[src/rtl/risc16_loader_pkg.sv]
// Shared types and constants for the risc16f boot/program loader.
// Holds the loader state encoding, the default frame sync byte and the
// instruction-memory address step per 16-bit word.
package risc16_loader_pkg;

  localparam int unsigned BYTE_W = 8;
  localparam int unsigned WORD_W = 16;

  typedef enum logic [3:0] {
    IDLE,
    LEN_H,
    LEN_L,
    DATA_H,
    DATA_L,
    CHK_H,
    CHK_L,
    RUN,
    ERR
  } ldr_state_t;

  localparam logic [BYTE_W-1:0] SYNC_BYTE_DEF = 8'hA5;
  localparam logic [WORD_W-1:0] ADDR_STEP     = 16'd2;

endpackage

[src/rtl/risc16_loader_byte_asm.sv]
// Pairs a latched high byte with the incoming low byte to form a 16-bit
// word and, with RISC16_LOADER_CHKSUM_EN defined, keeps a modulo-2^16 sum
// of the data words of the current frame.
// Ports:
//   clk, rst    clock, synchronous active-high reset
//   hi_en       latch rx_data as the high byte
//   rx_data     host byte
//   word_c      {latched high byte, rx_data} (combinational)
//   clr         (checksum build) clear the running sum at frame start
//   lo_en       (checksum build) add word_c to the running sum
//   sum         (checksum build) running sum of data words
module risc16_loader_byte_asm
  import risc16_loader_pkg::*;
(
  input  logic              clk,
  input  logic              rst,
`ifdef RISC16_LOADER_CHKSUM_EN
  input  logic              clr,
  input  logic              lo_en,
  output logic [WORD_W-1:0] sum,
`endif
  input  logic              hi_en,
  input  logic [BYTE_W-1:0] rx_data,
  output logic [WORD_W-1:0] word_c
);

  logic [BYTE_W-1:0] hi;

  // High byte holding register
  always_ff @(posedge clk) begin
    if (rst) begin
      hi <= '0;
    end else if (hi_en) begin
      hi <= rx_data;
    end
  end

  assign word_c = {hi, rx_data};

`ifdef RISC16_LOADER_CHKSUM_EN
  // Running sum of data words; wraps naturally at 16 bits
  always_ff @(posedge clk) begin
    if (rst || clr) begin
      sum <= '0;
    end else if (lo_en) begin
      sum <= sum + word_c;
    end
  end
`endif

endmodule

[src/rtl/risc16_loader.sv]
// Boot/program loader and run controller for the risc16f core.
// Accepts a framed byte stream (sync, length hi/lo, data words hi/lo and,
// when RISC16_LOADER_CHKSUM_EN is defined, a 2-byte checksum), writes the
// words to instruction memory and holds the core in reset until the image
// is complete. A sync byte while running restarts loading.
// Ports:
//   clk, rst     clock, synchronous active-high reset
//   rx_data      host byte
//   rx_valid     host byte valid
//   rx_ready     byte accepted when rx_valid && rx_ready
//   mem_addr     imem byte address (even)
//   mem_wdata    imem write word
//   mem_we       imem write strobe, one cycle per word
//   cpu_rst      core reset, low only in RUN
//   busy         frame in progress
//   err          sticky frame error, cleared by the next sync byte
//   word_cnt     words written in the current/last frame
//   run_cnt      cycles since core release, saturating
// Optional feature macro: RISC16_LOADER_CHKSUM_EN
module risc16_loader
  import risc16_loader_pkg::*;
#(
  parameter logic [BYTE_W-1:0] SYNC_BYTE = SYNC_BYTE_DEF,
  parameter logic [WORD_W-1:0] LOAD_BASE = 16'h0000,
  parameter logic [WORD_W-1:0] MAX_WORDS = 16'd32768
) (
  input  logic              clk,
  input  logic              rst,
  input  logic [BYTE_W-1:0] rx_data,
  input  logic              rx_valid,
  output logic              rx_ready,
  output logic [WORD_W-1:0] mem_addr,
  output logic [WORD_W-1:0] mem_wdata,
  output logic              mem_we,
  output logic              cpu_rst,
  output logic              busy,
  output logic              err,
  output logic [WORD_W-1:0] word_cnt,
  output logic [WORD_W-1:0] run_cnt
);

  ldr_state_t        state;
  ldr_state_t        nxt_state;
  logic [WORD_W-1:0] len;
  logic [WORD_W-1:0] asm_word_c;
  logic              accept;
  logic              frame_start;
  logic              hi_en;
  logic              wr_fire;
  logic              last_word;

`ifdef RISC16_LOADER_CHKSUM_EN
  logic [WORD_W-1:0] chk_sum;
  localparam ldr_state_t POST_DATA = CHK_H;
`else
  localparam ldr_state_t POST_DATA = RUN;
`endif

  assign accept      = rx_valid && rx_ready;
  // Sync is only a frame marker outside a frame; inside it is plain data
  assign frame_start = accept && (rx_data == SYNC_BYTE) && (state inside {IDLE, RUN, ERR});
  assign wr_fire     = accept && (state == DATA_L);
  assign last_word   = (word_cnt + 16'd1) == len;

`ifdef RISC16_LOADER_CHKSUM_EN
  assign hi_en = accept && (state inside {LEN_H, DATA_H, CHK_H});
`else
  assign hi_en = accept && (state inside {LEN_H, DATA_H});
`endif

  risc16_loader_byte_asm u_byte_asm (
    .clk     (clk),
    .rst     (rst),
`ifdef RISC16_LOADER_CHKSUM_EN
    .clr     (frame_start),
    .lo_en   (wr_fire),
    .sum     (chk_sum),
`endif
    .hi_en   (hi_en),
    .rx_data (rx_data),
    .word_c  (asm_word_c)
  );

  // Next-state decode
  always_comb begin
    nxt_state = state;
    case (state)
      IDLE, RUN, ERR: if (frame_start) nxt_state = LEN_H;
      LEN_H:          if (accept) nxt_state = LEN_L;
      LEN_L: begin
        if (accept) begin
          if (asm_word_c > MAX_WORDS) begin
            nxt_state = ERR;
          end else if (asm_word_c == '0) begin
            nxt_state = POST_DATA;
          end else begin
            nxt_state = DATA_H;
          end
        end
      end
      DATA_H:         if (accept) nxt_state = DATA_L;
      // Stay in DATA_L through the write cycle so release follows the write
      DATA_L:         if (mem_we) nxt_state = last_word ? POST_DATA : DATA_H;
`ifdef RISC16_LOADER_CHKSUM_EN
      CHK_H:          if (accept) nxt_state = CHK_L;
      CHK_L:          if (accept) nxt_state = (asm_word_c == chk_sum) ? RUN : ERR;
`endif
      default:        nxt_state = IDLE;
    endcase
  end

  // State, counters, memory strobe and registered status outputs
  always_ff @(posedge clk) begin
    if (rst) begin
      state     <= IDLE;
      len       <= '0;
      rx_ready  <= 1'b0;
      mem_we    <= 1'b0;
      mem_addr  <= LOAD_BASE;
      mem_wdata <= '0;
      cpu_rst   <= 1'b1;
      busy      <= 1'b0;
      err       <= 1'b0;
      word_cnt  <= '0;
      run_cnt   <= '0;
    end else begin
      state    <= nxt_state;
      cpu_rst  <= (nxt_state != RUN);
      busy     <= nxt_state inside {LEN_H, LEN_L, DATA_H, DATA_L, CHK_H, CHK_L};
      mem_we   <= wr_fire;
      // One-cycle bubble covering the write cycle
      rx_ready <= !wr_fire;

      if (wr_fire) begin
        mem_wdata <= asm_word_c;
      end
      if (accept && (state == LEN_L)) begin
        len <= asm_word_c;
      end

      if (frame_start) begin
        mem_addr <= LOAD_BASE;
        word_cnt <= '0;
        err      <= 1'b0;
        run_cnt  <= '0;
      end else begin
        if (mem_we) begin
          mem_addr <= mem_addr + ADDR_STEP;
          word_cnt <= word_cnt + 16'd1;
        end
        if (nxt_state == ERR) begin
          err <= 1'b1;
        end
        if (nxt_state == RUN) begin
          if (state != RUN) begin
            run_cnt <= '0;
          end else if (run_cnt != 16'hFFFF) begin
            run_cnt <= run_cnt + 16'd1;
          end
        end
      end
    end
  end

endmodule

[config.mk]
export PLATFORM = asap7
export DESIGN_NAME = risc16_loader
export DESIGN_NICKNAME = d
export VERILOG_FILES = /design/src/rtl/risc16_loader_pkg.sv /design/src/rtl/risc16_loader_byte_asm.sv /design/src/rtl/risc16_loader.sv
export SDC_FILE = /design/constraint.sdc
export NUM_CORES = 1
export LEC_CHECK = 0
export BUFFER_PORTS_ARGS = -buffer_cell BUFx2_ASAP7_75t_R
export CAP_MARGIN = 0
export CORE_UTILIZATION = 52
export CORNER = BC
export DETAILED_ROUTE_END_ITERATION = 8
export GPL_TIMING_DRIVEN = 0
export MAX_ROUTING_LAYER = M5
export PLACE_DENSITY_LB_ADDON = 0.3
export SETUP_SLACK_MARGIN = 2.0
export SYNTH_ARGS = -nofsm -noshare
export SYNTH_HDL_FRONTEND = slang
export SYNTH_SLANG_ARGS = --single-unit
[constraint.sdc]
# times in ps, capacitances in fF
create_clock -name clk -period 300 [get_ports clk]
set_input_delay 15 -clock clk [delete_from_list [all_inputs] [get_ports clk]]
set_output_delay 15 -clock clk [all_outputs]
set_load 3 [all_outputs]
== After elaboration in Yosys (flattened, before gate mapping) ==
Cells that the tools add are included.

* Bits in latches: 0
* Logic and storage cells: 62
* Input port bits: 11
* Output and inout bits: 69
* Memories kept: 0
* Memory bits (writable): 0
* Register bits: 97
* ROM bits: 0

* Add/sub/neg operators: 3
* Div/mod/pow operators: 0
* Magnitude comparators: 1
* Reductions and logical operators: 16
* Shift-type cells: 0
* Equal/unequal tests: 19
* Bitwise gates (word level): 0
* Mux-type cells: 11
* $mul: 0

{| class="wikitable"
|+ Operators by type and width
! cell !! number
|-
| $add 16x1->16 const B || 2
|-
| $mux 16 || 2
|-
| $eq 4x3->1 const B || 6
|-
| $mux 4 || 6
|-
| $pmux 4 s5 || 1
|-
| $add 16x2->16 const B || 1
|-
| $eq 16x16->1 || 1
|-
| $eq 4x2->1 const B || 4
|-
| $gt 16x16->1 const B || 1
|-
| $logic_not 16->1 || 1
|-
| $ne 16x16->1 const B || 1
|-
| $eq 4x1->1 const B || 2
|-
| $eq 4x4->1 const B || 2
|-
| $eq 8x8->1 const B || 1
|-
| $ne 4x3->1 const B || 2
|-
| $logic_and 1x1->1 || 6
|-
| $mux 3 || 2
|-
| $reduce_bool 6->1 || 1
|-
| $logic_not 4->1 || 1
|-
| $reduce_bool 2->1 || 2
|-
| $reduce_bool 3->1 || 1
|-
| $reduce_or 3->1 || 1
|-
| $reduce_and 2->1 || 1
|-
| $reduce_or 2->1 || 1
|-
| $logic_not 1->1 || 1
|}

== Longest topological paths before layout ==
Gate-level depths: netlist (run 1).

* Depth in word-level cells: 7
* Depth in mapped cells: 11
* Depth with buffers taken out: 8

== Hierarchy ==
From an unflattened synthesis (run 1), not the netlist that was laid out.

* Cell total of the unflattened synthesis: 583
* Area, all modules: 73.410 um^2

{| class="wikitable"
|+ By module, submodules not included
! module !! area each (um^2) !! instances !! cells an instance !! sequential area each (um^2)
|-
| risc16_loader || 67.418 || 1 || 533 || 25.661
|-
| risc16_loader_byte_asm || 5.992 || 1 || 50 || 2.333
|}

== Worst setup path before layout (run 1) ==
No wires, ideal clock.

* Path type: register to register
* Start: register word_cnt[3]
* End: register run_cnt[0]
* Arrival: 279.7 ps
* Stages on the path, launching flop included: 11
* Data required time: 289.9 ps
* Library setup time: 10.1 ps
* Buffers on the path: 2
* Slack: 10.2 ps
* Clock period less this slack: 289.8 ps
* Cell sequence: DFFHQNx1 OR4x1 BUFx2 OR4x1 XNOR2x2 AND5x1 AND4x1 AOI21x1 BUFx3 OR3x1 OA211x2

* Cells in the longest elaborated chain, start to end: 7

{| class="wikitable"
|+ RTL lines
! element !! line !! source
|-
| from (decl) || risc16_loader.sv:38 || <nowiki>output logic [WORD_W-1:0] word_cnt,</nowiki>
|-
| from (signal assigned) || risc16_loader.sv:149 || <nowiki>word_cnt <= word_cnt + 16'd1;</nowiki>
|-
| $add 16x1->16 || risc16_loader.sv:63 || <nowiki>assign last_word = (word_cnt + 16'd1) == len;</nowiki>
|-
| $eq 16x16->1 || risc16_loader.sv:63 ||
|-
| $mux 3 || risc16_loader.sv:103 || <nowiki>DATA_L: if (mem_we) nxt_state = last_word ? POST_DATA : DATA_H;</nowiki>
|-
| $mux 4 || risc16_loader.sv:103 ||
|-
| $pmux 4 s5 || risc16_loader.sv:87 || <nowiki>case (state)</nowiki>
|-
| $eq 4x3->1 || risc16_loader.sv:154 || <nowiki>if (nxt_state == RUN) begin</nowiki>
|-
| $reduce_and 2->1 (no line) || - ||
|-
| to (signal assigned) || risc16_loader.sv:158 || <nowiki>run_cnt <= run_cnt + 16'd1;</nowiki>
|-
| to (decl) || risc16_loader.sv:39 || <nowiki>output logic [WORD_W-1:0] run_cnt</nowiki>
|}

No other way between the ends.
A chain may end at the register's enable or synchronous reset.

== Worst setup path in the final report (run 1) ==
* Start: register word_cnt[4]
* End: register run_cnt[0]

The elaborated chain is that of the path after synthesis.

==> key figures, run 1 <==
Run status
  • Status: finished clean

Drt
  • Vias: 5417
  • Antenna Nets Post-Route: 0
  • Routed WL: 1450 um
  • DRT iter0 DRCs: 135
  • Avg WL per Cell: between 1.5 and 2 um
  • Total iterations of the first detailed-routing run: 4
  • Post-route DRC: 0
  • Vias/cell: roughly 7

Worst setup path
  • Crit path DAT: 344 ps
  • CP endpoint kind: register
  • Worst R2R Path Depth: 11
  • Largest fanout on the critical path: 9
  • Crit Path Class: register to register
  • Delay of the slowest cell on the worst path: about 40 ps
  • Crit-path cells: BUFx6f, OR4x1, BUFx6f, OR4x1, XNOR2x2, AND5x1, AND4x1, AOI21x1, BUFx6f, OR3x1, OA211x2
  • R2r setup slk: 5 ps
  • Worst Path Buf+Inv: 3
  • CP Launch Type: register
  • Cell mode on critical path: BUFx6f
  • Required @ worst endpoint: 349 ps
  • Slowest cell on the critical path: DFFHQNx1
  • Delay-heaviest family, CP: simple AND/OR/NAND/NOR gates
  • Launch point of the worst reg-to-reg path: word_cnt[4]
  • R2r endpoint: run_cnt[0]

Timing
  • Setup Viol. Count Final: 0
  • Final Max Slew Viols: 0
  • Worst-margin pin slew: 51.9 ps
  • Clock Skew: 3.29 ps
  • RSZ-0062 raised after global routing: true
  • Achievable clock frequency: 3390 MHz
  • Rel. slew slack: 83.8%
  • Fin crit period: 295 ps
  • Final period utilization: between 90 and 100%
  • Final hold violations: 0

Floorplan
  • Row cnt: 42
  • Full die area: 186 sq um
  • Die height: 13.6 um
  • Die width: 13.6 um
  • I/O pins: 80
  • Core Footprint: 131 sq um
  • Initial Util: 53.6%

Layout
  • Commonest non-fill, non-tap cells in the layout: 121 x BUFx2, 98 x INVx1, 92 x DFFHQNx1, 49 x NAND2x1, 36 x OR3x1
  • Area growth, synth to finish: 19.3%
  • Post-Layout Inst Area: ~84 sq um
  • Ratio of cells with drive above 1 in the final layout: between 40 and 50%
  • Post-layout nets: 705
  • Fin util: 64.0%
  • Commonest non-fill, non-tap cell in the layout: BUFx2
  • N_diodes: 0

Global route
  • GRT Util Overall: 12.5%
  • Grt ovf: 0
  • First-pass GRT wire length: 2280 um
  • Largest net degree at the start of global routing: 16
  • Vias in the first global route: 4938

Power and ir drop
  • Power, Total: 833 uW
  • Power density over the cells: ~9900 mW/mm^2
  • Leakage: 59.4 nW
  • Maximum vdd drop: 0.00414 V

Clock tree
  • Worst skew pair latency: between 40 and 50 ps
  • H-tree levels: 3
  • Num CTS Buffers: 9
  • Root Buffer: BUFx4
  • Clock buffer depth: 2
  • CTS tree: built
  • CTS sink cnt: 96
  • Reg clk slew, reported paths: 21 ps

Synth
  • Net Count, Synth: 578
  • Post-synthesis register bit count: 96
  • Ys flop type: DFFHQNx1
  • Count of different cell masters after synthesis: 31
  • Register area share after synthesis: 39.8%
  • Async set or reset register ratio after synthesis: 0%
  • Synth Instances: between 500 and 600
  • Mean post-synth cell area: 0.124 sq um
  • Synth warn: 1
  • Mapped Area: 70.3 sq um

Placed design
  • GP Congestion: 0.595
  • Dpl hpwl: approximately 1100 um
  • Port bufs: 77
  • Post-DP Area: 78.3 sq um

Min path
  • WHS Endpoint: mem_wdata[4]
  • Hold Crit Class: primary input to register
  • Hold Crit Start: rx_data[4]
  • Hold path depth: 4

Run
  • Max-Cap Viols: 0
[layer usage]
layer / vias to the layer above / routed length, um / global-route usage [%] / part of all wire (%)
M7: - / 0 / - / 0
M6: 0 / 0 / - / 0
M5: 0 / 43 / 3.04 / 3.0
M4: 63 / 127 / 2.30 / 8.7
M3: 309 / 699 / 19.0 / 48
M2: 2885 / 583 / 22.3 / 40
M1: 2160 / - / - / -
[how the worst max path moves through the flow]
stage                      from     endpoint  slack [ps]  depth (start not counted)
floorplan           word_cnt[3]   run_cnt[0]          10                         10
global placement    word_cnt[3]   run_cnt[0]          -7                         10
detailed placement  word_cnt[3]   run_cnt[0]          -9                         10
CTS                  run_cnt[0]   run_cnt[9]           2                          9
global route        word_cnt[0]  run_cnt[15]        -0.2                         11
finish              word_cnt[4]   run_cnt[0]           5                         11
[synthesized netlist by cell type, types with 12 or more instances]
| library cell | instances | share of area [%] |
|---|---|---|
| NAND2x1 | 49 | 6.1 |
| OR2x2 | 17 | 2.1 |
| AND2x2 | 19 | 2.4 |
| OR4x1 | 14 | 2.0 |
| AND4x1 | 12 | 1.7 |
| INVx1 | 98 | 6.1 |
| AND3x1 | 33 | 4.1 |
| OA211x2 | 35 | 5.8 |
| OR3x1 | 37 | 4.6 |
| DFFHQNx1 | 96 | 40 |
| AO21x1 | 26 | 3.2 |
| BUFx2 | 27 | 2.8 |
| XNOR2x2 | 26 | 5.9 |
[repair_timing]
item / CTS / global route
pin swaps: 0 / 5
hold buffers: 19 / 1
endpoints found under the setup margin: 9 / 16
cloned: 0 / 1
gates resized for setup: 4 / 10
endpoints found under the hold margin: 28 / 1
setup buffers: 3 / 15
[area by class of cell]
cell class              count  area (sq um)
tie cells                   1        0.0437
inverters                  98          4.29
fillers                   682          47.2
well taps                  84          2.45
clock buffers              14          1.85
plain buffers              34          2.92
flip-flops and latches     96          28.1
clock inverters             2         0.190
multi-input cells         338          35.3
repair buffers            116          8.73
[report_power, final]
| part | internal [mW] | total [mW] | switching, mW | leakage (nW) |
|---|---|---|---|---|
| Clock | 0.160 | 0.326 | 0.166 | 1.69 |
| Sequential | 0.478 | 0.479 | 0.000125 | 16.0 |
| Combinational | 0.0109 | 0.0280 | 0.0171 | 41.8 |
[per-stage QoR]
stage / setup slack [ps] / cells / TNS [ps] / hold WS, ps
3_3_place_gp: -6.62 / 728 / -9.24 / 32.6
5_1_grt: -0.229 / 783 / -0.458 / 1.89
4_1_cts: 2.11 / 766 / 0 / 0.386
6_report: 4.89 / 783 / 0 / 4.38
3_5_place_dp: -8.64 / 728 / -17.9 / 32.0
2_1_floorplan: 10.2 / 567 / 0 / 17.6
[state kept, by name (all words and copies together), names as in the netlist]
| register | count |
|---|---|
| len | 16 |
| mem_wdata | 16 |
| run_cnt | 16 |
| word_cnt | 16 |
| mem_addr | 15 |
| u_byte_asm.hi | 8 |
| state | 4 |
| busy | 1 |
| cpu_rst | 1 |
| err | 1 |
| mem_we | 1 |
| rx_ready | 1 |
[cell families (layout without fill, tap and decap cells)]
logic type,Yosys count,count (layout),synth area share (%)
and+or+nand+nor,204,204,26.8
buffers and inverters,132,264,9.85
xor gates and xnor gates,29,29,6.62
DFF,96,96,39.8
AOI/OAI and AO/OA,105,105,16.9
other,1,1,0.0622
[worst min-delay path: stages]
cell and delay, ps:
BUFx2 10, BUFx2 13, BUFx2 14, AO22x1 14
Note: power is estimated with default switching activity, not from simulation.
==> run 2, diff against run 1 <==
SETUP_SLACK_MARGIN = 5.0   (was 2.0)
==> run 2 against run 1 <==
Compared with the run above:
- hold slack improved by 0.087 ps
- die area did not move
- via count fell by 0.26%
==> key figures, run 2 (same netlist as run 1, synthesis figures left out) <==
Timing
  • RSZ-0062 raised after global routing: true
  • Fin crit period: 292 ps (-3.30 ps)
  • Setup Viol. Count Final: 0 (unchanged)
  • Final worst slack: 8.19 ps (+3.30 ps)
  • Hold Slack: 4.47 ps (+0.0875 ps)
  • Final Max Slew Viols: 0 (unchanged)
  • Worst-margin pin slew: 51.5 ps (-0.358 ps)
  • Final period utilization: 97.3% (-1.1 points)
  • Achievable clock frequency: 3430 MHz (+1.1%)
  • Clock Skew: 3.72 ps (+0.426 ps)
  • Setup_tns: 0 ps (unchanged)
  • Rel. slew slack: 83.9% (+0.11 points)
  • Final hold violations: 0 (unchanged)

Placed design
  • Post-DP Area: 78.3 sq um (unchanged)
  • GP Congestion: 0.595 (unchanged)
  • Port bufs: 77 (unchanged)
  • Dpl hpwl: 1080 um (unchanged)
  • Dpl ws: -8.64 ps (unchanged)

Layout
  • Area growth, synth to finish: 19.4% (about the same)
  • Multi-input gate area: 35.3 sq um (about the same)
  • Post-layout nets: 706 (+0.14%)
  • Ratio of cells with drive above 1 in the final layout: 40.7% (+0.23 points)
  • Seq. cell area: 28.1 sq um (unchanged)
  • Commonest non-fill, non-tap cell in the layout: BUFx2
  • N_diodes: 0 (unchanged)
  • Commonest non-fill, non-tap cells in the layout: 122 x BUFx2, 98 x INVx1, 92 x DFFHQNx1, 49 x NAND2x1
  • FILL cells: 682 (unchanged)
  • Post-Layout Inst Area: 83.9 sq um (about the same)

Global route
  • Grt ovf: 0 (unchanged)
  • GRT Util Overall: 12.5% (+0.030 points)
  • First-pass GRT wire length: 2290 um (+0.26%)
  • Largest net degree at the start of global routing: 16 (unchanged)
  • Vias in the first global route: 4945 (+0.14%)

Floorplan
  • Initial Util: 53.6% (unchanged)
  • I/O pins: 80 (unchanged)
  • Full die area: 186 sq um (unchanged)
  • Core Footprint: 131 sq um (unchanged)
  • Row cnt: 42 (unchanged)
  • Die height: 13.6 um (unchanged)
  • Die width: 13.6 um (unchanged)

Worst setup path
  • Crit path DAT: 332 ps (-11 ps)
  • Required @ worst endpoint: 341 ps (-8 ps)
  • Largest fanout on the critical path: 10 (+1)
  • Worst R2R Path Depth: 11 (unchanged)
  • CP Launch Type: register
  • Crit Path Class: register to register
  • CP endpoint kind: register

Power and ir drop
  • Combinational Power Share: 3.4% (about the same)
  • Int Pwr: 649 uW (about the same)
  • Power density over the cells: 9920 mW/mm^2 (-0.16%)
  • Clk network pwr share: 39.1% (about the same)
  • Leakage: 59.5 nW (about the same)
  • Switching share of power: 22.0% (-0.072 points)
  • Reg power frac: 57.5% (about the same)
  • Sw Pwr: 183 uW (-0.42%)
  • Maximum vdd drop: 0.00415 V (+0.19%)

Drt
  • Vias/cell: 6.89 (-0.39%)
  • Vias: 5403 (-0.26%)
  • Antenna Nets Post-Route: 0 (unchanged)
  • Total iterations of the first detailed-routing run: 4 (unchanged)
  • Routed WL: 1450 um (-0.55%)
  • DRT iter0 DRCs: 135 (unchanged)
  • Avg WL per Cell: 1.84 um (-0.68%)
  • Post-route DRC: 0 (unchanged)

Min path
  • Hold path depth: 4 (unchanged)
  • Hold Crit Class: primary input to register

Clock tree
  • CTS tree: built
  • H-tree levels: 3 (unchanged)
  • CTS sink cnt: 96 (unchanged)
  • Num CTS Buffers: 9 (unchanged)
  • Clock buffer depth: 2 (unchanged)
  • Root Buffer: BUFx4
  • Worst skew pair latency: 50 ps (about the same)
  • Reg clk slew, reported paths: 21 ps (about the same)

Run status
  • Status: finished clean

Run
  • Max-Cap Viols: 0 (unchanged)
[run 2: cell count changes in the layout (fill, tap and decap cells not counted)]
cell / before / now
BUFx2: 121 / 122
OR3x1: 36 / 35
OR3x2: 1 / 2
BUFx6f: 5 / 4
BUFx4f: 2 / 3
[run 2: metrics by stage]
| stage | cells | util [%] | power (mW) |
|---|---|---|---|
| 2_1_floorplan | 567 | - | 0.513 |
| 3_3_place_gp | 728 | 59.8 | 0.520 |
| 3_5_place_dp | 728 | 59.8 | 0.521 |
| 4_1_cts | 768 | 62.9 | 0.835 |
| 5_1_grt | 784 | 64.0 | 0.850 |
| 6_report | 784 | 64.0 | 0.832 |
[run 2: repair_timing]
action                                  CTS  global route
pin swaps                                 1             4
setup buffers                             5            14
hold buffers                             19             1
cloned                                    0             1
endpoints found under the setup margin   16            12
endpoints found under the hold margin    28             1
gates resized for setup                   8             5
[run 2: cell type report]
class | instances | area share, %
plain buffers | 34 | 3.44
flip-flops and latches | 96 | 33.4
inverters | 98 | 5.11
well taps | 84 | 2.92
tie cells | 1 | 0.0521
multi-input cells | 338 | 42.1
repair buffers | 117 | 10.5
clock buffers | 14 | 2.21
clock inverters | 2 | 0.226
[run 2: power groups by stage]
stage               clock [mW]  sequential (mW)  combinational [mW]
finish                   0.326            0.479              0.0280
global route             0.342            0.479              0.0294
CTS                      0.328            0.479              0.0276
detailed placement           0            0.499              0.0220
global placement             0            0.499              0.0218
floorplan                    0            0.499              0.0141
[run 2: routing by layer]
| layer | vias to the layer above | share of wire (%) | wire [um] | track usage (%) |
|---|---|---|---|---|
| M1 | 2162 | - | - | - |
| M2 | 2880 | 40 | 584 | 22.4 |
| M3 | 309 | 48 | 695 | 19.0 |
| M4 | 52 | 8.6 | 124 | 2.30 |
| M5 | 0 | 2.8 | 40 | 3.04 |
| M6 | 0 | 0 | 0 | - |
| M7 | - | 0 | 0 | - |
[run 2: worst paths after layout]
check	startpoint	end	slack, ps
hold reg to reg	mem_wdata[10]	mem_wdata[10]	36
setup reg to reg	word_cnt[0]	run_cnt[15]	8
hold / removal	rx_data[4]	mem_wdata[4]	4
setup / recovery	word_cnt[0]	run_cnt[15]	8
[run 2: worst max-delay path: stages (launching register included)]
cell and delay (ps):
DFFHQNx1 37, BUFx3 20, OR3x2 29, BUFx6f 18
OR4x1 25, XNOR2x2 21, AND5x1 29, AND4x1 30
AOI21x1 16, BUFx4f 22, OR3x1 23, AOI21x1 10
